This run uses the IHP SG13G2 PDK with a modified .lib file. The gates' delay, capacitance and power values were changed, so the results differ from those of the original IHP SG13G2. The other PDK files (.lef, .gds, wire RC) are unchanged.

==> src/rtl/vram_write_fifo.sv <==
// vram_write_fifo: queues CPU stores that land in the VRAM window and drains them to the VGA write port,
// optionally only during vertical blank, with a memory-mapped status/control word.
module vram_write_fifo #(
    parameter int          DEPTH     = 16,
    parameter int          DATA_W    = 32,
    parameter int          ADDR_W    = 16,
    parameter logic [31:0] VRAM_BASE = 32'hFFF00000,
    parameter logic [31:0] STATUS_AD = 32'hFFFFFFF8
) (
    input  logic              clk,
    input  logic              reset,
    input  logic [31:0]       iobus_addr,
    input  logic [31:0]       iobus_out,
    input  logic              iobus_wr,
    output logic [31:0]       status_rdata,
    input  logic              vblank,
    input  logic              gate_vblank,
    output logic [ADDR_W-1:0] vram_addr,
    output logic [DATA_W-1:0] vram_data,
    output logic              vram_wen
);
    localparam int PW = $clog2(DEPTH);
    localparam logic [32:0] WIN_LO = {1'b0, VRAM_BASE};
    localparam logic [32:0] WIN_HI = WIN_LO + (33'd4 << ADDR_W);
    localparam logic [PW:0] FULL_CNT = DEPTH[PW:0];

    logic [ADDR_W+DATA_W-1:0] mem [DEPTH];
    logic [PW-1:0]            wr_ptr, rd_ptr;
    logic [PW:0]              count;
    logic                     overflow;
    logic [7:0]               drop_cnt;
    logic                     in_win, empty, full, pop, push, drop, clr;
    logic [31:0]              status;

    always_comb begin
        in_win = iobus_wr && {1'b0, iobus_addr} >= WIN_LO && {1'b0, iobus_addr} < WIN_HI;
        empty  = count == '0;
        full   = count == FULL_CNT;
        pop    = !empty && (!gate_vblank || vblank);
        // a pop frees the head slot this cycle, so a store into a full FIFO is still accepted
        push   = in_win && (!full || pop);
        drop   = in_win && full && !pop;
        clr    = iobus_wr && iobus_addr == STATUS_AD && iobus_out[0];
        status = '0;
        status[0] = empty;
        status[1] = full;
        status[2] = overflow;
        status[15:8] = drop_cnt;
        status[16 +: PW+1] = count;
        status_rdata = iobus_addr == STATUS_AD ? status : '0;
    end

    always_ff @(posedge clk)
        if (push) mem[wr_ptr] <= {iobus_addr[ADDR_W+1:2], iobus_out[DATA_W-1:0]};

    always_ff @(posedge clk or posedge reset)
        if (reset) begin
            wr_ptr    <= '0;
            rd_ptr    <= '0;
            count     <= '0;
            overflow  <= 1'b0;
            drop_cnt  <= '0;
            vram_wen  <= 1'b0;
            vram_addr <= '0;
            vram_data <= '0;
        end else begin
            if (push) wr_ptr <= wr_ptr + PW'(1);
            if (pop) rd_ptr <= rd_ptr + PW'(1);
            if (pop) {vram_addr, vram_data} <= mem[rd_ptr];
            count    <= count + (PW+1)'(push) - (PW+1)'(pop);
            vram_wen <= pop;
            overflow <= drop || (overflow && !clr);
            drop_cnt <= drop ? (clr ? 8'd1 : drop_cnt + {7'd0, drop_cnt != 8'hFF}) : clr ? 8'd0 : drop_cnt;
        end
endmodule

==> config.mk <==
export PLATFORM = ihp-sg13g2
export DESIGN_NAME = vram_write_fifo
export DESIGN_NICKNAME = d
export VERILOG_FILES = /design/src/rtl/vram_write_fifo.sv
export SDC_FILE = /design/constraint.sdc
export NUM_CORES = 1
export LEC_CHECK = 0
export ABC_AREA = 1
export BUFFER_PORTS_ARGS = -buffer_cell sg13g2_buf_4
export CORE_MARGIN = 30
export CORE_UTILIZATION = 50
export DETAILED_ROUTE_END_ITERATION = 8
export GPL_TIMING_DRIVEN = 0
export HOLD_SLACK_MARGIN = 0.08
export LIB_FILES = /design/modified/sg13g2_stdcell_typ_1p20V_25C.lib
export PLACE_DENSITY = 0.69
export SLEW_MARGIN = 20
export SYNTH_ARGS = -nofsm -noshare
export SYNTH_HDL_FRONTEND = slang
export SYNTH_SLANG_ARGS = --single-unit
==> constraint.sdc <==
create_clock -name clk -period 3.16 [get_ports clk]
set_clock_uncertainty 0.05 [all_clocks]
set_input_delay 0.158 -clock clk [delete_from_list [all_inputs] [get_ports clk]]
set_output_delay 0.158 -clock clk [all_outputs]
set_load 0.03 [all_outputs]
==> ihp-sg13g2_excerpts/config.mk <==
# Some lines of ihp-sg13g2/config.mk
# A value set with ?= is a default, which the design's own settings replace.
export DONT_USE_CELLS += \
sg13g2_lgcp_1 \
sg13g2_sighold \
sg13g2_slgcp_1 \
sg13g2_dfrbp_2
export IO_PLACER_V ?= Metal2
export IO_PLACER_H ?= Metal3
export MIN_ROUTING_LAYER    ?= Metal2
export MAX_ROUTING_LAYER    ?= Metal5
==> ihp-sg13g2_excerpts/tech.lef <==
# Some lines of ihp-sg13g2/lef/sg13g2_tech.lef
LAYER Metal2
  TYPE ROUTING ;
  DIRECTION VERTICAL ;
  PITCH 0.48 ;
  WIDTH 0.20 ;
END Metal2
LAYER Metal3
  TYPE ROUTING ;
  DIRECTION HORIZONTAL ;
  PITCH 0.42 ;
  WIDTH 0.20 ;
END Metal3
LAYER Metal4
  TYPE ROUTING ;
  DIRECTION VERTICAL ;
  PITCH 0.48 ;
  WIDTH 0.20 ;
END Metal4
LAYER Metal5
  TYPE ROUTING ;
  DIRECTION HORIZONTAL ;
  PITCH 0.42 ;
  WIDTH 0.20 ;
END Metal5
# Some lines of ihp-sg13g2/lef/sg13g2_stdcell.lef
SITE CoreSite
  CLASS CORE ;
  SIZE 0.48 BY 3.78 ;
END CoreSite
==> ihp-sg13g2_excerpts/setRC.tcl <==
# Some lines of ihp-sg13g2/setRC.tcl
# Resistance in kohm and capacitance in pF, per um of wire. Final timing uses extracted values instead.
set_layer_rc -layer Metal2 -resistance 2.53519E-03 -capacitance 1.69121E-04
set_layer_rc -layer Metal3 -resistance 1.54329E-03 -capacitance 1.82832E-04
set_layer_rc -layer Metal4 -resistance 6.31424E-04 -capacitance 1.66454E-04
set_layer_rc -layer Metal5 -resistance 6.84051E-04 -capacitance 8.57431E-05
set_wire_rc -signal -resistance 2.07259E-03 -capacitance 1.73072E-04
set_wire_rc -clock -resistance 2.48603E-03 -capacitance 1.44812E-04
==> ihp-sg13g2_excerpts/modified/cells.lib <==
/* Modified .lib (not the original IHP SG13G2 values) */
/* An excerpt, not the whole library; the values are the modified ones that the flow read. Cells:
   for some kinds of gate, the type with the most instances after synthesis of the first run. Some
   cells of the worst setup path after synthesis of the first run are included. Delay tables are
   given for some arcs of that path, cut to the rows and columns near its slews and loads. The other
   tables are samples, cut to their first index points. Everything else is left out. */
/* /design/modified/sg13g2_stdcell_typ_1p20V_25C.lib (modified) */
library (sg13g2_stdcell_typ_1p20V_25C) {
  delay_model : table_lookup;
  capacitive_load_unit (1,pf);
  leakage_power_unit : "1pW";
  time_unit : "1ns";
  voltage_unit : "1V";
  nom_voltage : 1.2;
  power_lut_template (POWER_7x7ds1) {
    variable_1 : input_transition_time;
    variable_2 : total_output_net_capacitance;
  }
  lu_table_template (TIMING_DELAY_7x7ds1) {
    variable_1 : input_net_transition;
    variable_2 : total_output_net_capacitance;
  }
  power_lut_template (passive_POWER_7x1ds1) {
    variable_1 : input_transition_time;
  }
  cell (sg13g2_a21oi_1) {
    area : 9.072;
    cell_leakage_power : 204.914;
    pin (Y) {
      direction : "output";
      function : "!((A1*A2)+B1)";
      timing () {
        related_pin : "A1";
        timing_sense : negative_unate;
        timing_type : combinational;
        cell_rise (TIMING_DELAY_7x7ds1) {
          index_1 ("0.0186, 0.0966, 0.174");
          index_2 ("0.001, 0.0234, 0.039");
          values ( \
            "0.0487866, 0.185851, 0.279485", \
            "0.0755537, 0.219608, 0.313684", \
            "0.0902061, 0.24799, 0.343262" \
          );
        }
      }
    }
    pin (A1) {
      direction : "input";
      capacitance : 0.0030742;
    }
    pin (A2) {
      direction : "input";
      capacitance : 0.00311048;
    }
    pin (B1) {
      direction : "input";
      capacitance : 0.00293586;
    }
  }
  cell (sg13g2_and2_1) {
    area : 9.072;
    cell_leakage_power : 162.38;
    pin (X) {
      direction : "output";
      function : "(A*B)";
      timing () {
        related_pin : "A";
        timing_sense : positive_unate;
        timing_type : combinational;
        cell_rise (TIMING_DELAY_7x7ds1) {
          index_1 ("0.0186, 0.0966");
          index_2 ("0.001, 0.0234, 0.039");
          values ( \
            "0.0404415, 0.0824, 0.109059", \
            "0.0600772, 0.102629, 0.129242" \
          );
        }
      }
    }
    pin (A) {
      direction : "input";
      capacitance : 0.00211032;
    }
    pin (B) {
      direction : "input";
      capacitance : 0.00210498;
    }
  }
  cell (sg13g2_buf_1) {
    area : 7.2576;
    cell_leakage_power : 144.515;
    pin (X) {
      direction : "output";
      function : "A";
    }
    pin (A) {
      direction : "input";
      capacitance : 0.00203705;
    }
  }
  cell (sg13g2_buf_16) {
    area : 45.36;
    pin (X) {
      direction : "output";
      function : "A";
      timing () {
        related_pin : "A";
        timing_sense : positive_unate;
        timing_type : combinational;
        cell_rise (TIMING_DELAY_7x7ds1) {
          index_1 ("0.0186, 0.0966, 0.174");
          index_2 ("0.001, 0.3744");
          values ( \
            "0.0649247, 0.150733", \
            "0.108588, 0.19578", \
            "0.13691, 0.226441" \
          );
        }
      }
    }
    pin (A) {
      direction : "input";
      capacitance : 0.0153449;
    }
  }
  cell (sg13g2_dfrbpq_1) {
    area : 48.9888;
    cell_leakage_power : 648.355;
    pin (Q) {
      direction : "output";
      function : "IQ";
      timing () {
        related_pin : "CLK";
        timing_sense : non_unate;
        timing_type : rising_edge;
        cell_rise (TIMING_DELAY_7x7ds1) {
          index_1 ("0.0186, 0.0966");
          index_2 ("0.001, 0.0234");
          values ( \
            "0.162564, 0.230418", \
            "0.201638, 0.27009" \
          );
        }
      }
    }
    pin (CLK) {
      direction : "input";
      capacitance : 0.00229883;
      internal_power () {
        rise_power (passive_POWER_7x1ds1) {
          index_1 ("0.0186, 0.0966, 0.174");
          values ( \
            "0.00640714, 0.00618309, 0.0061984" \
          );
        }
      }
    }
    pin (D) {
      direction : "input";
      capacitance : 0.00117828;
    }
    pin (RESET_B) {
      direction : "input";
      capacitance : 0.00422193;
    }
    ff (IQ,IQN) {
      clear : "RESET_B'";
      clocked_on : "CLK";
      next_state : "D";
    }
  }
  cell (sg13g2_inv_1) {
    area : 5.4432;
    cell_leakage_power : 95.7649;
    pin (Y) {
      direction : "output";
      function : "!(A)";
      timing () {
        related_pin : "A";
        timing_sense : negative_unate;
        timing_type : combinational;
        cell_rise (TIMING_DELAY_7x7ds1) {
          index_1 ("0.0186, 0.0966, 0.174");
          index_2 ("0.001, 0.0234");
          values ( \
            "0.0240607, 0.0993294", \
            "0.0466051, 0.149033", \
            "0.0578674, 0.188405" \
          );
        }
      }
    }
    pin (A) {
      direction : "input";
      capacitance : 0.00229396;
    }
  }
  cell (sg13g2_nand2_1) {
    area : 7.2576;
    cell_leakage_power : 180.365;
    pin (Y) {
      direction : "output";
      function : "!(A*B)";
      internal_power () {
        related_pin : "B";
        rise_power (POWER_7x7ds1) {
          index_1 ("0.0186, 0.0966");
          index_2 ("0.001, 0.0234");
          values ( \
            "0.00187979, 0.00202197", \
            "0.00173278, 0.00189078" \
          );
        }
      }
    }
    pin (A) {
      direction : "input";
      capacitance : 0.00199129;
    }
    pin (B) {
      direction : "input";
      capacitance : 0.0020549;
    }
  }
  cell (sg13g2_nand2b_2) {
    area : 14.5152;
    pin (Y) {
      direction : "output";
      function : "!(!A_N*B)";
      timing () {
        related_pin : "B";
        timing_sense : negative_unate;
        timing_type : combinational;
        cell_rise (TIMING_DELAY_7x7ds1) {
          index_1 ("0.0186, 0.0966");
          index_2 ("0.001, 0.0468, 0.078");
          values ( \
            "0.012551, 0.053636, 0.0804834", \
            "0.0239731, 0.0801238, 0.107912" \
          );
        }
      }
    }
    pin (A_N) {
      direction : "input";
      capacitance : 0.00151778;
    }
    pin (B) {
      direction : "input";
      capacitance : 0.00387481;
    }
  }
  cell (sg13g2_nor2_1) {
    area : 7.2576;
    cell_leakage_power : 117.751;
    pin (Y) {
      direction : "output";
      function : "!(A+B)";
    }
    pin (A) {
      direction : "input";
      capacitance : 0.00231092;
    }
    pin (B) {
      direction : "input";
      capacitance : 0.00221849;
    }
  }
  cell (sg13g2_nor2_2) {
    area : 10.8864;
    pin (Y) {
      direction : "output";
      function : "!(A+B)";
      timing () {
        related_pin : "B";
        timing_sense : negative_unate;
        timing_type : combinational;
        cell_rise (TIMING_DELAY_7x7ds1) {
          index_1 ("0.0186, 0.0966");
          index_2 ("0.001, 0.0234, 0.039");
          values ( \
            "0.0288866, 0.092365, 0.134827", \
            "0.047974, 0.123915, 0.16733" \
          );
        }
      }
    }
    pin (A) {
      direction : "input";
      capacitance : 0.00441052;
    }
    pin (B) {
      direction : "input";
      capacitance : 0.00425928;
    }
  }
  cell (sg13g2_o21ai_1) {
    area : 9.072;
    cell_leakage_power : 277.342;
    pin (Y) {
      direction : "output";
      function : "!((A1+A2)*B1)";
      timing () {
        related_pin : "A1";
        timing_sense : negative_unate;
        timing_type : combinational;
        cell_rise (TIMING_DELAY_7x7ds1) {
          index_1 ("0.0186, 0.0966, 0.174");
          index_2 ("0.001, 0.0234");
          values ( \
            "0.0601573, 0.201264", \
            "0.0858135, 0.230429", \
            "0.102496, 0.255389" \
          );
        }
      }
      internal_power () {
        related_pin : "B1";
        rise_power (POWER_7x7ds1) {
          index_1 ("0.0186, 0.0966");
          index_2 ("0.001, 0.0234, 0.039");
          values ( \
            "0.00126008, 0.0016422, 0.00163653", \
            "0.00114597, 0.00146658, 0.00149558" \
          );
        }
      }
    }
    pin (A1) {
      direction : "input";
      capacitance : 0.00293325;
    }
    pin (A2) {
      direction : "input";
      capacitance : 0.00290632;
    }
    pin (B1) {
      direction : "input";
      capacitance : 0.00279238;
    }
  }
  cell (sg13g2_or2_1) {
    area : 9.072;
    cell_leakage_power : 187.279;
    pin (X) {
      direction : "output";
      function : "(A+B)";
      timing () {
        related_pin : "A";
        timing_sense : positive_unate;
        timing_type : combinational;
        cell_rise (TIMING_DELAY_7x7ds1) {
          index_1 ("0.0186, 0.0966, 0.174");
          index_2 ("0.001, 0.0234, 0.039");
          values ( \
            "0.0518574, 0.112554, 0.152512", \
            "0.086048, 0.147226, 0.187233", \
            "0.108097, 0.170075, 0.210044" \
          );
        }
      }
    }
    pin (A) {
      direction : "input";
      capacitance : 0.00187625;
    }
    pin (B) {
      direction : "input";
      capacitance : 0.00174581;
    }
  }
  cell (sg13g2_tiehi) {
    area : 7.2576;
    cell_leakage_power : 82.4539;
    pin (L_HI) {
      direction : "output";
      function : "1";
    }
  }
  cell (sg13g2_xnor2_1) {
    area : 14.5152;
    cell_leakage_power : 323.313;
    pin (Y) {
      direction : "output";
      function : "!(A^B)";
      timing () {
        related_pin : "A";
        timing_sense : non_unate;
        timing_type : combinational;
        cell_rise (TIMING_DELAY_7x7ds1) {
          index_1 ("0.0186, 0.0966");
          index_2 ("0.001, 0.0234");
          values ( \
            "0.0369893, 0.126762", \
            "0.0557177, 0.148636" \
          );
        }
      }
    }
    pin (A) {
      direction : "input";
      capacitance : 0.00393525;
    }
    pin (B) {
      direction : "input";
      capacitance : 0.00356182;
    }
  }
}
(results with the modified .lib)
After elaboration in Yosys (flattened, before gate mapping)
Memories as Yosys holds them, arrays and structs flattened. A register that Yosys moved wholly into a read port is not among the register bits.
Index checks and enable logic that the tools add are counted.
- register bits: 23
- RAM bits: 768
- input bits: 69
- output and inout port bits: 81
- word-level logic and storage cells: 42
- memories: 1
- memories (name ; depth ; width ; read ports ; clocked after memory_dff ; wr ports ; line ; source):
    mem ; 16 ; 48 ; 1 ; 1 ; 1 ; 27 ; logic [ADDR_W+DATA_W-1:0] mem [DEPTH];
- add/sub/neg operators: 5
- $lt $le $gt $ge: 2
- equal/unequal tests: 3
- muxes and demuxes: 6
- reduce and logical (&&, ||, !) cells: 19
- operators with widths (cell ; number):
    == test 32 bit (second input constant) ; 1
    greater-or-equal comparator 32 bit (second input constant) ; 1
    < comparator 32 bit (second input constant) ; 1
    2-to-1 mux 8 bit ; 3
    2-to-1 mux 21 bit ; 1
    logical AND 1 bit ; 9
    adder 4 x 1 -> 4 bit (second input constant) ; 2
    adder 8 x 1 -> 8 bit ; 1
    != test 8 bit (second input constant) ; 1
    adder 5 x 1 -> 5 bit ; 1
    == test 5 bit (second input constant) ; 1
    logical NOT 1 bit ; 5
    logical NOT 5 bit ; 1
    subtractor 5 x 1 -> 5 bit ; 1
    logical OR 1 bit ; 3
    2-to-1 mux 1 bit ; 2
    nonzero test 2 bit ; 1

Longest topological paths before layout
Gate-level depths: netlist of the first run.
- word-level depth: 7
- gate-level depth with buffers: 17
- gate-level depth less buffers: 11

Worst setup path before layout of the first run
Ideal clock, no wire load.
- path type: reg2reg
- start point: reg count[2]
- end point: mem mem[0][28] in the netlist's numbering
- setup time: 0.119 ns
- arrival time: 1.155 ns
- data required time: 2.991 ns
- setup slack: 1.835 ns
- stages on the path, launching flop included: 18
- buffers on the path: 7
- period minus slack after synthesis: 1.325 ns
- path through: dfrbpq_1 buf_16 nor2_2 nand3_1 nor2_2 nand2b_2 buf_8 nor2b_2 buf_8 nand2_2 nor2_2 buf_8 nand2_2 buf_8 buf_16 buf_16 nand2_2 nand2_2
- cells in the longest elaborated chain, start to end: 7
- elaborated cells on any way between the ends: 9
- those cells by class: eq/ne (1); mux (2); reduce/logical (6)
- RTL lines (what ; line ; source):
    start: declaration ; 29 ; logic [PW:0] count;
    start signal: assignment ; 70 ; count <= count + (PW+1)'(push) - (PW+1)'(pop);
    logical NOT 5 bit ; 37 ; empty = count == '0;
    logical NOT 1 bit ; 39 ; pop = !empty && (!gate_vblank || vblank);
    logical AND 1 bit ; 39 ;
    logical OR 1 bit * ; 41 ; push = in_win && (!full || pop);
    logical AND 1 bit * ; 41 ;
    2-to-1 mux 1 bit * ; 54 ; if (push) mem[wr_ptr] <= {iobus_addr[ADDR_W+1:2], iobus_out[DATA_W-1:0]};
    2-to-1 mux 1 bit (not written as such) * ; 54 ;
    end: declaration ; 27 ;
Mark *: on every way between the ends. The rest lies on a longest branch, timed or not.

Worst setup path after layout of the first run
- start point: in iobus_addr[24]
- end point: mem mem[10][16] in the netlist's numbering
- cells in the longest elaborated chain, start to end: 6
- elaborated cells on any way between the ends: 7
- those cells by class: order compare (2); mux (2); reduce/logical (3)
- RTL lines (what ; line ; source):
    start: declaration ; 12 ; input logic [31:0] iobus_addr,
    greater-or-equal comparator 32 bit ; 36 ; in_win = iobus_wr && {1'b0, iobus_addr} >= WIN_LO && {1'b0, iobus_addr} < WIN_HI;
    logical AND 1 bit ; 36 ;
    logical AND 1 bit * ; 36 ;
    logical AND 1 bit * ; 41 ;
    2-to-1 mux 1 bit * ; 54 ;
    2-to-1 mux 1 bit (not written as such) * ; 54 ;
Marked as above.

Use of the excerpt's cells after synthesis of the first run
- cells by type (library cell ; number ; total area (um2)):
    nand2_1 ; 1397 ; 10138.9
    dfrbpq_1 ; 839 ; 41101.6
    o21ai_1 ; 404 ; 3665.1
    buf_1 ; 208 ; 1509.6
    inv_1 ; 73 ; 397.4
    and2_1 ; 44 ; 399.2
    buf_16 ; 25 ; 1134.0
    nor2_1 ; 20 ; 145.2
    xnor2_1 ; 10 ; 145.2
    nor2_2 ; 7 ; 76.2
    a21oi_1 ; 4 ; 36.3
    nand2b_2 ; 1 ; 14.5
    or2_1 ; 1 ; 9.1
    tiehi ; 1 ; 7.3
    other types (19) ; 1842 ; 18920.5
    all cells ; 4876 ; 77699.8

Cell delays on the worst setup path before layout of the first run
Ideal clock, no wire load.
- path type: reg2reg
- launch clock arrival: 0.0000 ns
- arc by arc (library cell ; arc ; edge in and out ; slew at the input (ns) ; fanout ; load capacitance (pF) ; cell delay (ns) ; arrival at the output (ns)):
    dfrbpq_1 ; CLK -> Q ; rise -> rise ; 0.0000 ; 1 ; 0.0156 ; 0.1974 ; 0.1974
    buf_16 ; A -> X ; rise -> rise ; 0.0761 ; 6 ; 0.0164 ; 0.1007 ; 0.2981
    nor2_2 ; B -> Y ; rise -> fall ; 0.0242 ; 4 ; 0.0082 ; 0.0285 ; 0.3266
    nand3_1 ; A -> Y ; fall -> rise ; 0.0274 ; 2 ; 0.0067 ; 0.0279 ; 0.3544
    nor2_2 ; B -> Y ; rise -> fall ; 0.0298 ; 1 ; 0.0038 ; 0.0245 ; 0.3789
    nand2b_2 ; B -> Y ; fall -> rise ; 0.0221 ; 1 ; 0.0078 ; 0.0193 ; 0.3982
    buf_8 ; A -> X ; rise -> rise ; 0.0210 ; 5 ; 0.0109 ; 0.0707 ; 0.4689
    nor2b_2 ; B_N -> Y ; rise -> rise ; 0.0223 ; 1 ; 0.0078 ; 0.0936 ; 0.5625
    buf_8 ; A -> X ; rise -> rise ; 0.0486 ; 10 ; 0.0236 ; 0.0920 ; 0.6545
    nand2_2 ; A -> Y ; rise -> fall ; 0.0309 ; 2 ; 0.0083 ; 0.0295 ; 0.6840
    nor2_2 ; B -> Y ; fall -> rise ; 0.0259 ; 1 ; 0.0078 ; 0.0504 ; 0.7344
    buf_8 ; A -> X ; rise -> rise ; 0.0480 ; 7 ; 0.0338 ; 0.0963 ; 0.8307
    nand2_2 ; A -> Y ; rise -> fall ; 0.0365 ; 1 ; 0.0076 ; 0.0296 ; 0.8603
    buf_8 ; A -> X ; fall -> fall ; 0.0249 ; 3 ; 0.0259 ; 0.0868 ; 0.9470
    buf_16 ; A -> X ; fall -> fall ; 0.0295 ; 10 ; 0.0459 ; 0.0885 ; 1.0356
    buf_16 ; A -> X ; fall -> fall ; 0.0288 ; 10 ; 0.0379 ; 0.0865 ; 1.1221
    nand2_2 ; A -> Y ; fall -> rise ; 0.0272 ; 1 ; 0.0039 ; 0.0167 ; 1.1387
    nand2_2 ; A -> Y ; rise -> fall ; 0.0144 ; 1 ; 0.0012 ; 0.0168 ; 1.1555
- arrival time: 1.1555 ns
- data required time: 2.9910 ns
- setup slack: 1.8355 ns

(results with the modified .lib)
==> results by group, run 1 <==
STA
  – Hold Slack: 140.6 ps
  – Final setup viols: 0
  – Period utilization: 0.9883
  – Fin crit period: 3123 ps
  – Slew Limit Fails: 0
  – Rel. slew slack: 0.6775
  – Hold Vio Cnt, Final: 0
  – Max Clock Freq: 320.2 MHz
  – Pins over their fanout limit: 1
  – Measured slew at the worst slew-check pin: 808.6 ps
  – Fin Setup TNS: 0 ps
  – RSZ-0062 raised after global routing: false

Clock tree
  – CTS Root Cell: buf_16
  – Clock Tree Buf Depth: 3
  – Num CTS Buffers: 122
  – # H-tree levels: 4
  – Worst-Skew Late Latency: 440 ps
  – Clock sinks: 839
  – Post-CTS Setup Repair Bufs: 0
  – Clk slew on worst S/H paths: 30 ps
  – CTS tree: done

Place
  – Placed Cells: 6,174
  – Dpl hpwl: 231,200 um
  – Buffers on Ports: 85
  – Final estimated routing congestion in global placement: 0.5118

Min path
  – Min-Delay Path Class: in2reg
  – Hold Crit Start: gate_vblank

Floorplan
  – Die Footprint: 206,300 um2
  – Die Width: 454.2 um
  – I/O pin cnt: 150
  – Well Taps: 0
  – # rows: 104
  – CORE AREA: 154,700 um2
  – Initial Util: 0.5022
  – Die height: 454.2 um

Cells and area
  – Layout cell share with drive strength beyond 1: 0.1137
  – Nets: 6,437
  – Layout Cells excl Fill: 6,374
  – Diodes inserted: 0
  – Area grow syn2layout: 21.93%

Run status
  – Outcome: finished, violations left
  – Failing checks: max-fanout violations

Critical path
  – CP required: 3430 ps
  – Worst Setup SP: iobus_addr[24]
  – Setup crit start kind: input port
  – Crit path kind: in2reg
  – R2r startpoint: rd_ptr[2]$_DFFE_PP0P_
  – Max FO, Critical Path: 8
  – CP arrival: 3390 ps
  – Worst Setup End Kind: register

Yosys
  – Top cells by area, synth: dfrbpq_1 53%, nand2_1 13%, nand3_1 8.5%, nand2b_1 4.8%, o21ai_1 4.7%
  – Main synth FF type: dfrbpq_1
  – Post-synthesis sequential area ratio: 0.5290
  – Synth top area share: 0.5290
  – Post-synth top area cell: dfrbpq_1
  – Yosys warning count: 1
  – Synth Instances: 4,876
  – Yosys cell types: 33
  – Post-Syn Area: 77,700 um2
  – Seq cells post-synth: 839
  – Syn avg cell area: 15.94 um2

Global routing
  – Total GRT Usage: 0.1794
  – Global-route wire length before repair: 388,100 um
  – GRT overflow: 0
  – Vias in the first global route: 38,990
  – Antenna violations before repair: 3
  – Largest net degree at the start of global routing: 17

Route
  – Antenna Violating Nets Remaining: 0
  – Post-Route WL: 295,800 um
  – WL per Instance: 46.41 um
  – Initial DRC Count: 5,158
  – Number of remaining DRC errors: 0
  – Pre-antenna DRT Iters: 5
  – Vias per cell: 6.671
  – Via count: 42,520

Job
  – Max-Cap Viols: 0

Pwr
  – Pint: 0.01722 W
  – Leakage power: 6284 nW
  – Pwr/cell area: 284.9 nW/um2
  – Sequential share of power: 0.323
  – Gate power share: 0.334
  – Clk pwr share: 0.343
  – Power Total: 0.02699 W
  – Sw Share: 0.3619
  – Psw: 0.009770 W
  – Max IR drop VDD: 11,430 uV
cells in the mapped netlist, types with 70 or more instances:
library cell	n
buf_1	208
buf_2	86
buf_4	71
buf_8	70
dfrbpq_1	839
inv_1	73
nand2_1	1397
nand2_2	229
nand2b_1	415
nand3_1	730
nand4_1	202
o21ai_1	404
logic make-up (layout without fill, tap and decap cells):
kind of cell,Yosys count,in the layout,share of synthesized area
compound gates,409,409,0.04778
xor+xnor,11,11,0.002055
buf+inv,551,1267,0.08551
flops,839,839,0.5290
other cells,2,784,0.0001868
simple gates,3064,3064,0.3355
power groups by stage:
stage / registers, W / clock network [W] / logic, W
final: 0.00872 / 0.00927 / 0.00901
after global routing: 0.00874 / 0.00953 / 0.00921
after CTS: 0.00872 / 0.00915 / 0.00857
after detailed placement: 0.00879 / 0 / 0.00847
after global placement: 0.00879 / 0 / 0.00752
after floorplan: 0.00903 / 0 / 0.00310
worst max-delay path: stages:
cell and delay [ps]:
dlygate4sd3_1 410, buf_4 110, nand2_1 30, dlygate4sd3_1 460, nor2_2 100, nand4_1 80, buf_2 120, nor2b_2 60
buf_8 100, buf_1 160, nand2_2 50, nor2_2 60, buf_8 110, buf_8 110, buf_1 460, buf_4 320
buf_1 330, nand3_1 100, nand2_1 30
placed cells by master, fill, tap and decap left out, drive strengths merged, types with 2 or more instances in the layout:
master,netlist,layout
tielo,1,16
o21ai,404,404
tiehi,1,768
xnor2,10,10
nand4,202,202
dfrbpq,839,839
a21oi,4,4
nand2,1626,1626
and2,44,44
buf,460,1106
dlygate4sd3,0,70
nand2b,416,416
nor4,3,3
inv,91,91
nor2,27,27
nor2b,2,2
and3,6,6
nand3,730,730
nor3,6,6
state kept, by name, indices dropped and copies added, names as in the netlist:
name	count
wr_ptr	4
mem	768
vram_addr	16
rd_ptr	4
drop_cnt	8
count	5
vram_wen	1
overflow	1
vram_data	32
final timing paths:
path	to	slack [ps]	cells after the start
max in group asynchronous	drop_cnt[2]$_DFFE_PP0P_	1440	7
hold reg to reg	mem[12][18]$_DFFE_PP_	200	2
setup / recovery	mem[10][16]$_DFFE_PP_	40	19
setup reg to reg	vram_data[31]$_DFFE_PP0P_	460	10
min in group asynchronous	vram_data[12]$_DFFE_PP0P_	710	4
hold / removal	wr_ptr[1]$_DFFE_PP0P_	140	6
per-stage QoR:
stage / util / setup slack [ps] / instance area [um2]
after floorplan: - / 1522 / 83380
after global placement: 0.5468 / 76.89 / 84610
after detailed placement: 0.5670 / 552.6 / 87740
after CTS: 0.6123 / 189.3 / 94740
after global routing: 0.6123 / 11.58 / 94740
final: 0.6123 / 36.85 / 94740
area by class of cell:
class	count	area [um2]
Fill cell	8019	59990
Sequential cell	839	41100
Multi-Input combinational cell	3484	29940
Buffer	460	6105
Clock buffer	130	5861
Tie cell	784	5690
Timing Repair Buffer	586	5507
Inverter	91	538.9
routing by layer:
layer | track usage | routed length [um] | vias to the layer above
Metal5 | 0.009721 | 7747 | -
Metal4 | 0.05472 | 46320 | 470
Metal3 | 0.2861 | 127400 | 3438
Metal2 | 0.3800 | 114300 | 19750
Metal1 | - | - | 18870
what timing repair did:
action | CTS | global route
hold buffers | 70 | 0
endpoints found under the hold margin | 453 | 0
setup endpoints to repair | 0 | 3
gates resized for setup | 0 | 1
Power figures use the tool's default switching activity.
==> run 2, diff against run 1 <==
--- a/config.mk
+++ b/config.mk
@@ -13,7 +13,8 @@
 export GPL_TIMING_DRIVEN = 0
 export HOLD_SLACK_MARGIN = 0.08
 export LIB_FILES = /design/modified/sg13g2_stdcell_typ_1p20V_25C.lib
-export PLACE_DENSITY = 0.69
+export PLACE_DENSITY = 0.72
+export REMOVE_ABC_BUFFERS = 1
 export SLEW_MARGIN = 20
 export SYNTH_ARGS = -nofsm -noshare
 export SYNTH_HDL_FRONTEND = slang
==> constraint.sdc (replaced) <==
create_clock -name clk -period 2.8 [get_ports clk]
set_clock_uncertainty 0.05 [all_clocks]
set_input_delay 0.14 -clock clk [delete_from_list [all_inputs] [get_ports clk]]
set_output_delay 0.14 -clock clk [all_outputs]
set_load 0.03 [all_outputs]
(results with the modified .lib)
==> run 2 against run 1 <==
Against the previous run:
- the run still ends with max-fanout violations unresolved
- clock power rose by 11%
- routed wire length fell by 29%
- worst hold slack improved by 59 ps
- cell area fell by 3.7%
- via count fell by 9.1%
- non-clock buffer count fell by 168
- flip-flop and latch count did not move
- final cell count fell by 2.6%
- global-route usage fell by 5.1 points
- power rose by 1.5%
- clock-buffer cell count did not move
- setup slack got worse by 6.4 ps
- largest cell class unchanged
==> results by group, run 2 (same netlist as run 1, synthesis figures left out) <==
Floorplan
  – Die Footprint: 206,300 um2 (unchanged)
  – I/O pin cnt: 150 (unchanged)
  – Initial Util: 0.5022 (unchanged)
  – Well Taps: 0 (unchanged)
  – # rows: 104 (unchanged)
  – Die Width: 454.2 um (unchanged)
  – CORE AREA: 154,700 um2 (unchanged)
  – Die height: 454.2 um (unchanged)

Cells and area
  – Max FFs per register: 768 (unchanged)
  – Layout cell share with drive strength beyond 1: 0.09040 (-0.02335)
  – Area grow syn2layout: 17.39%
  – Nets: 6,269 (-2.6%)
  – Diodes inserted: 0 (unchanged)
  – Most frequent cells in the layout: 1,397 x nand2_1, 838 x dfrbpq_1, 768 x tiehi, 730 x nand3_1, 640 x buf_1
  – Largest regs: mem: 768 flops, vram_data: 32 flops, vram_addr: 16 flops
  – Most common cell after layout, fill and taps aside: nand2_1
  – Reg with most FFs: mem
  – Final instance area: 91,210 um2 (-3.7%)

Clock tree
  – # H-tree levels: 4 (unchanged)
  – Worst-Skew Late Latency: 410 ps (-30 ps)
  – Clock Tree Buf Depth: 3 (unchanged)
  – CTS tree: done
  – Clk slew on worst S/H paths: 30 ps (about the same)
  – CTS Root Cell: buf_16
  – Clock sinks: 839 (unchanged)
  – Num CTS Buffers: 122 (unchanged)

STA
  – Fin Setup TNS: 0 ps (unchanged)
  – Rel. slew slack: 0.7407 (+0.06316)
  – Final setup viols: 0 (unchanged)
  – Max Clock Freq: 361.1 MHz
  – Measured slew at the worst slew-check pin: 650.2 ps (-158.4 ps)
  – Fin crit period: 2770 ps
  – RSZ-0062 raised after global routing: false
  – Pins over their fanout limit: 1 (unchanged)
  – Hold Vio Cnt, Final: 0 (unchanged)
  – Period utilization: 0.9891
  – Slew Limit Fails: 0 (unchanged)

Global routing
  – Total GRT Usage: 0.1279 (-0.05147)
  – Vias in the first global route: 37,230 (-4.5%)
  – Antenna violations before repair: 0 (-3)
  – GRT busiest layer: Metal2
  – Metal4 GRT Util: 0.009407 (-0.04531)
  – GRT Metal2 Usage: 0.2921 (-0.08796)
  – Global-route wire length before repair: 301,500 um (-22%)
  – Metal3 usage: 0.2177 (-0.06835)
  – Largest net degree at the start of global routing: 17 (unchanged)
  – GRT overflow: 0 (unchanged)

Critical path
  – Highest cell delay on the worst timing path: 420 ps (-40 ps)
  – Max FO, Critical Path: 8 (unchanged)
  – Slowest CP cell: dlygate4sd3_1
  – Crit-path cells: dlygate4sd3_1, buf_4, inv_2, nor3_2, nand4_1, nor2b_2, nand2_2, nor2_2, buf_1, buf_1, buf_1, nand2_2, buf_1, buf_2, buf_1, nand2_1, nand2_1
  – R2R cell count: 11 (+1)
  – Crit path kind: in2reg
  – CP arrival: 3010 ps (-380 ps)
  – Setup crit start kind: input port
  – CP required: 3040 ps (-390 ps)
  – CP dominant cell by count: buf_1
  – Worst Setup End Kind: register

Place
  – Buffers on Ports: 133 (+56%)
  – Dpl hpwl: 155,400 um (-33%)
  – Final estimated routing congestion in global placement: 0.5048 (-1.4%)
  – Placed Area: 84,110 um2 (-4.1%)

Pwr
  – Gate power share: 0.263 (-0.071)
  – Sw Share: 0.2993 (-0.06264)
  – Pint: 0.01919 W (+11%)
  – Leakage power: 6511 nW (+3.6%)
  – Pwr/cell area: 300.3 nW/um2 (+5.4%)
  – Max IR drop VDD: 17,740 uV (+55%)
  – Clk pwr share: 0.377 (+0.034)
  – Psw: 0.008198 W (-16%)
  – Sequential share of power: 0.360 (+0.037)

Run status
  – Outcome: finished, violations left
  – Failing checks: max-fanout violations

Route
  – Pre-antenna DRT Iters: 5 (unchanged)
  – Number of remaining DRC errors: 0 (unchanged)
  – Post-Route WL: 210,000 um (-29%)
  – Via count: 38,670 (-9.1%)
  – Antenna Violating Nets Remaining: 0 (unchanged)
  – Initial DRC Count: 2,989 (-42%)
  – Vias per cell: 6.231 (-6.6%)
  – WL per Instance: 33.84 um (-27%)

Min path
  – Min-Delay Path Class: reg2reg
  – Worst hold stages: 2 (-4)

Job
  – Max-Cap Viols: 0 (unchanged)
==> run 2: final timing paths <==
path                                        from                        to  slack (ps)
setup reg to reg           wr_ptr[2]$_DFFE_PP0P_      mem[7][26]$_DFFE_PP_          60
setup / recovery                        iobus_wr     mem[14][23]$_DFFE_PP_          30
hold / removal              mem[0][15]$_DFFE_PP_      mem[0][15]$_DFFE_PP_         200
min in group asynchronous                  reset  vram_data[9]$_DFFE_PP0P_         320
hold reg to reg             mem[0][15]$_DFFE_PP_      mem[0][15]$_DFFE_PP_         200
max in group asynchronous                  reset  vram_addr[4]$_DFFE_PP0P_        1000
==> run 2: cell type report <==
class                      count  area (um2)
fill                        8152       63520
sequential                   839       41100
multi-input combinational   3484       29960
timing repair buffer         878        8054
clock buffer                 130        5861
tie                          784        5690
inverter                      91       538.9
==> run 2: per-layer routing <==
| layer | routed length (um) | vias to the layer above |
|---|---|---|
| Metal3 | 98620 | 1970 |
| Metal5 | 468 | - |
| Metal2 | 93840 | 18140 |
| Metal1 | - | 18510 |
| Metal4 | 17060 | 51 |
==> run 2: per-stage QoR <==
| stage | setup slack [ps] | utilization | cells | total power [W] | hold slack (ps) |
|---|---|---|---|---|---|
| 3_3_place_gp | -14810 | 0.5119 | 5331 | 0.01607 | 189.2 |
| 6_report | 30.46 | 0.5895 | 6206 | 0.02739 | 199.1 |
| 3_5_place_dp | -703.2 | 0.5436 | 6007 | 0.01685 | 191.2 |
| 5_1_grt | 0.8595 | 0.5895 | 6206 | 0.02841 | 204.7 |
| 2_1_floorplan | -3252 | - | 5198 | 0.01362 | 164.6 |
| 4_1_cts | 4.662 | 0.5888 | 6202 | 0.02715 | 200.2 |
==> run 2: what timing repair did <==
action	in CTS	in global routing
pin swaps	0	2
endpoints found under the hold margin	433	0
resized for setup	24	23
setup buffers	0	5
hold buffers	68	0
setup endpoints to repair	190	120
==> run 2: worst max-delay path: cells and delay by family <==
family	cells	cell delay, ps
buffers and inverters	9	2290
and+or+nand+nor	8	570
==> run 2: power groups by stage <==
stage / logic (W) / registers (W) / clock network [W]
after global placement: 0.00564 / 0.0104 / 0
after CTS: 0.00701 / 0.00987 / 0.0103
after detailed placement: 0.00691 / 0.00994 / 0
after global routing: 0.00783 / 0.00990 / 0.0107
final: 0.00719 / 0.00987 / 0.0103
after floorplan: 0.00323 / 0.0104 / 0
==> run 3, diff against run 2 <==
--- a/config.mk
+++ b/config.mk
@@ -13,7 +13,7 @@
 export GPL_TIMING_DRIVEN = 0
 export HOLD_SLACK_MARGIN = 0.08
 export LIB_FILES = /design/modified/sg13g2_stdcell_typ_1p20V_25C.lib
-export PLACE_DENSITY = 0.72
+export PLACE_DENSITY = 0.69
 export REMOVE_ABC_BUFFERS = 1
 export SLEW_MARGIN = 20
 export SYNTH_ARGS = -nofsm -noshare
==> constraint.sdc (replaced) <==
create_clock -name clk -period 2.6 [get_ports clk]
set_clock_uncertainty 0.05 [all_clocks]
set_input_delay 0.13 -clock clk [delete_from_list [all_inputs] [get_ports clk]]
set_output_delay 0.13 -clock clk [all_outputs]
set_load 0.03 [all_outputs]
(results with the modified .lib)
==> run 3 against run 2 <==
Against the previous run:
- the flow still finishes with violations (max-fanout violations)
- first-iteration DRC count shrank 12%
- final cell count shrank 0.11%
- highest routed layer unchanged
- non-clock buffer count shrank 7
- register-to-register slack lost 60 ps
- worst hold slack is essentially flat
- sequential power grew 7%
- power grew 8.1%
- critical path type is now reg2reg
- clock power grew 9%
- global-route usage grew 0.15 points
- sequential share of layout area is essentially flat
- routed wire length grew 1.1%
==> results by group, run 3 (same netlist as run 1, synthesis figures left out) <==
Run status
  – Outcome: finished, violations left
  – Failing checks: max-fanout violations

Critical path
  – Max FO, Critical Path: 8 (unchanged)
  – Worst Setup End Kind: register
  – Highest cell delay on the worst timing path: 410 ps (about the same)
  – Setup crit start kind: register
  – Crit-path cells: buf_1, buf_1, buf_1, inv_1, buf_1, buf_1, buf_1, nand4_1, nand3_1, nand3_1, and2_1
  – Slowest CP cell: buf_1
  – CP arrival: 2850 ps (-160 ps)
  – R2R cell count: 11 (unchanged)
  – CP required: 2850 ps (-190 ps)
  – CP dominant cell by count: buf_1
  – Crit path kind: reg2reg

Min path
  – Worst hold stages: 2 (unchanged)
  – Min-Delay Path Class: reg2reg

Clock tree
  – # H-tree levels: 4 (unchanged)
  – Worst-Skew Late Latency: 420 ps (about the same)
  – CTS Root Cell: buf_16
  – CTS tree: done
  – Clk slew on worst S/H paths: 30 ps (about the same)
  – Clock sinks: 839 (unchanged)
  – Num CTS Buffers: 122 (unchanged)
  – Clock Tree Buf Depth: 3 (unchanged)

Cells and area
  – Largest regs: mem: 768 flops, vram_data: 32 flops, vram_addr: 16 flops
  – Layout cell share with drive strength beyond 1: 0.09695 (+0.006555)
  – Reg with most FFs: mem
  – Area grow syn2layout: 17.51%
  – Diodes inserted: 0 (unchanged)
  – Most frequent cells in the layout: 1,397 x nand2_1, 839 x dfrbpq_1, 768 x tiehi, 730 x nand3_1, 593 x buf_1
  – Final instance area: 91,300 um2 (+0.11%)
  – Most common cell after layout, fill and taps aside: nand2_1
  – Max FFs per register: 768 (unchanged)
  – Layout fillers: 8,347 (+2.4%)
  – Nets: 6,262 (-0.11%)

Floorplan
  – I/O pin cnt: 150 (unchanged)
  – Well Taps: 0 (unchanged)
  – Die height: 454.2 um (unchanged)
  – Initial Util: 0.5022 (unchanged)
  – Die Footprint: 206,300 um2 (unchanged)
  – # rows: 104 (unchanged)
  – CORE AREA: 154,700 um2 (unchanged)
  – Die Width: 454.2 um (unchanged)

Pwr
  – Pwr/cell area: 324.3 nW/um2 (+8.0%)
  – Max IR drop VDD: 16,850 uV (-5.1%)
  – Leakage power: 6455 nW (-0.86%)

STA
  – Final setup viols: 0 (unchanged)
  – Measured slew at the worst slew-check pin: 548.2 ps (-102.0 ps)
  – Period utilization: 0.9983
  – Slew Limit Fails: 0 (unchanged)
  – RSZ-0062 raised after global routing: false
  – Pins over their fanout limit: 1 (unchanged)
  – Max Clock Freq: 385.3 MHz
  – Rel. slew slack: 0.7814 (+0.04067)
  – Hold Slack: 199.0 ps (-0.1340 ps)
  – Hold Vio Cnt, Final: 0 (unchanged)
  – Fin crit period: 2596 ps

Route
  – Vias per cell: 6.154 (-1.2%)
  – Initial DRC Count: 2,624 (-12%)
  – Pre-antenna DRT Iters: 5 (unchanged)
  – WL per Instance: 34.24 um (+1.2%)
  – Via count: 38,150 (-1.4%)
  – Number of remaining DRC errors: 0 (unchanged)
  – Post-Route WL: 212,300 um (+1.1%)
  – Antenna Violating Nets Remaining: 0 (unchanged)

Place
  – Final estimated routing congestion in global placement: 0.5125 (+1.5%)
  – Placed Area: 84,080 um2 (about the same)
  – Buffers on Ports: 133 (unchanged)
  – Dpl hpwl: 156,500 um (+0.74%)

Global routing
  – GRT overflow: 0 (unchanged)
  – Antenna violations before repair: 0 (unchanged)
  – Global-route wire length before repair: 303,200 um (+0.55%)
  – Total GRT Usage: 0.1295 (+0.001537)
  – Largest net degree at the start of global routing: 17 (unchanged)
  – Vias in the first global route: 36,920 (-0.81%)

Job
  – Max-Cap Viols: 0 (unchanged)
[run 3: cell types whose count changed in the layout (fill, tap and decap cells not counted)]
cell           delta
dfrbpq_2          -1
buf_1            -47
dfrbpq_1          +1
buf_2            +36
nor2_2            +2
nor2_1            -2
buf_4             -2
dlygate4sd3_1     +1
buf_8             +5
[run 3: area by class of cell]
class / instances / area, um2 / share of cell area
tie: 784 / 5690 / 0.06232
inverter: 91 / 538.9 / 0.005902
clock buffer: 130 / 5861 / 0.06419
multi-input combinational: 3484 / 29970 / 0.3282
timing repair buffer: 871 / 8145 / 0.08921
sequential: 839 / 41100 / 0.4502
[run 3: through the flow]
step	util	std cells	total power, W	worst slack, ps	TNS [ps]
2_1_floorplan	-	5198	0.01466	-3452	-353540
3_3_place_gp	0.5119	5331	0.01704	-15240	-4078740
3_5_place_dp	0.5434	6004	0.01817	-823.3	-90410
4_1_cts	0.5893	6197	0.02935	-9.113	-12.38
5_1_grt	0.5901	6199	0.03070	6.354	0
6_report	0.5901	6199	0.02961	4.334	0
[run 3: path summary, 6_finish.rpt]
check	startpoint	to	slack, ps
min reg2reg	mem[12][0]$_DFFE_PP_	mem[12][0]$_DFFE_PP_	200
min in group asynchronous	reset	vram_addr[5]$_DFFE_PP0P_	510
min	mem[12][0]$_DFFE_PP_	mem[12][0]$_DFFE_PP_	200
max in group asynchronous	reset	vram_data[0]$_DFFE_PP0P_	790
max	rd_ptr[2]$_DFFE_PP0P_	vram_data[4]$_DFFE_PP0P_	4
max reg2reg	rd_ptr[2]$_DFFE_PP0P_	vram_data[4]$_DFFE_PP0P_	4
[run 3: worst max-delay path: cells and delay by family, from the launching register on]
kind	cells	cell delay (ps)
buf+inv	7	1900
simple gates	4	360
flops	1	180
[run 3: layer usage]
| metal | share of wire | routed length (um) | GRT usage | vias up |
|---|---|---|---|---|
| Metal1 | - | - | - | 18490 |
| Metal5 | 0.0037 | 794 | 0.0008453 | - |
| Metal4 | 0.069 | 14610 | 0.009226 | 65 |
| Metal3 | 0.47 | 100600 | 0.2235 | 1677 |
| Metal2 | 0.45 | 96200 | 0.2909 | 17910 |
[run 3: timing repair]
| item | in CTS | in global routing |
|---|---|---|
| gates resized for setup | 65 | 27 |
| endpoints found under the setup margin | 412 | 230 |
| hold endpoints to repair | 418 | 0 |
| setup buffers | 1 | 3 |
| hold buffers | 69 | 0 |
| pin swaps | 1 | 2 |
[run 3: where the power goes]
| part | total, W | internal (W) | switching, W |
|---|---|---|---|
| sequential | 0.0106 | 0.0105 | 0.000157 |
| combinational | 0.00782 | 0.00270 | 0.00512 |
| clock | 0.0112 | 0.00755 | 0.00360 |
| total | 0.0296 | 0.0207 | 0.00888 |
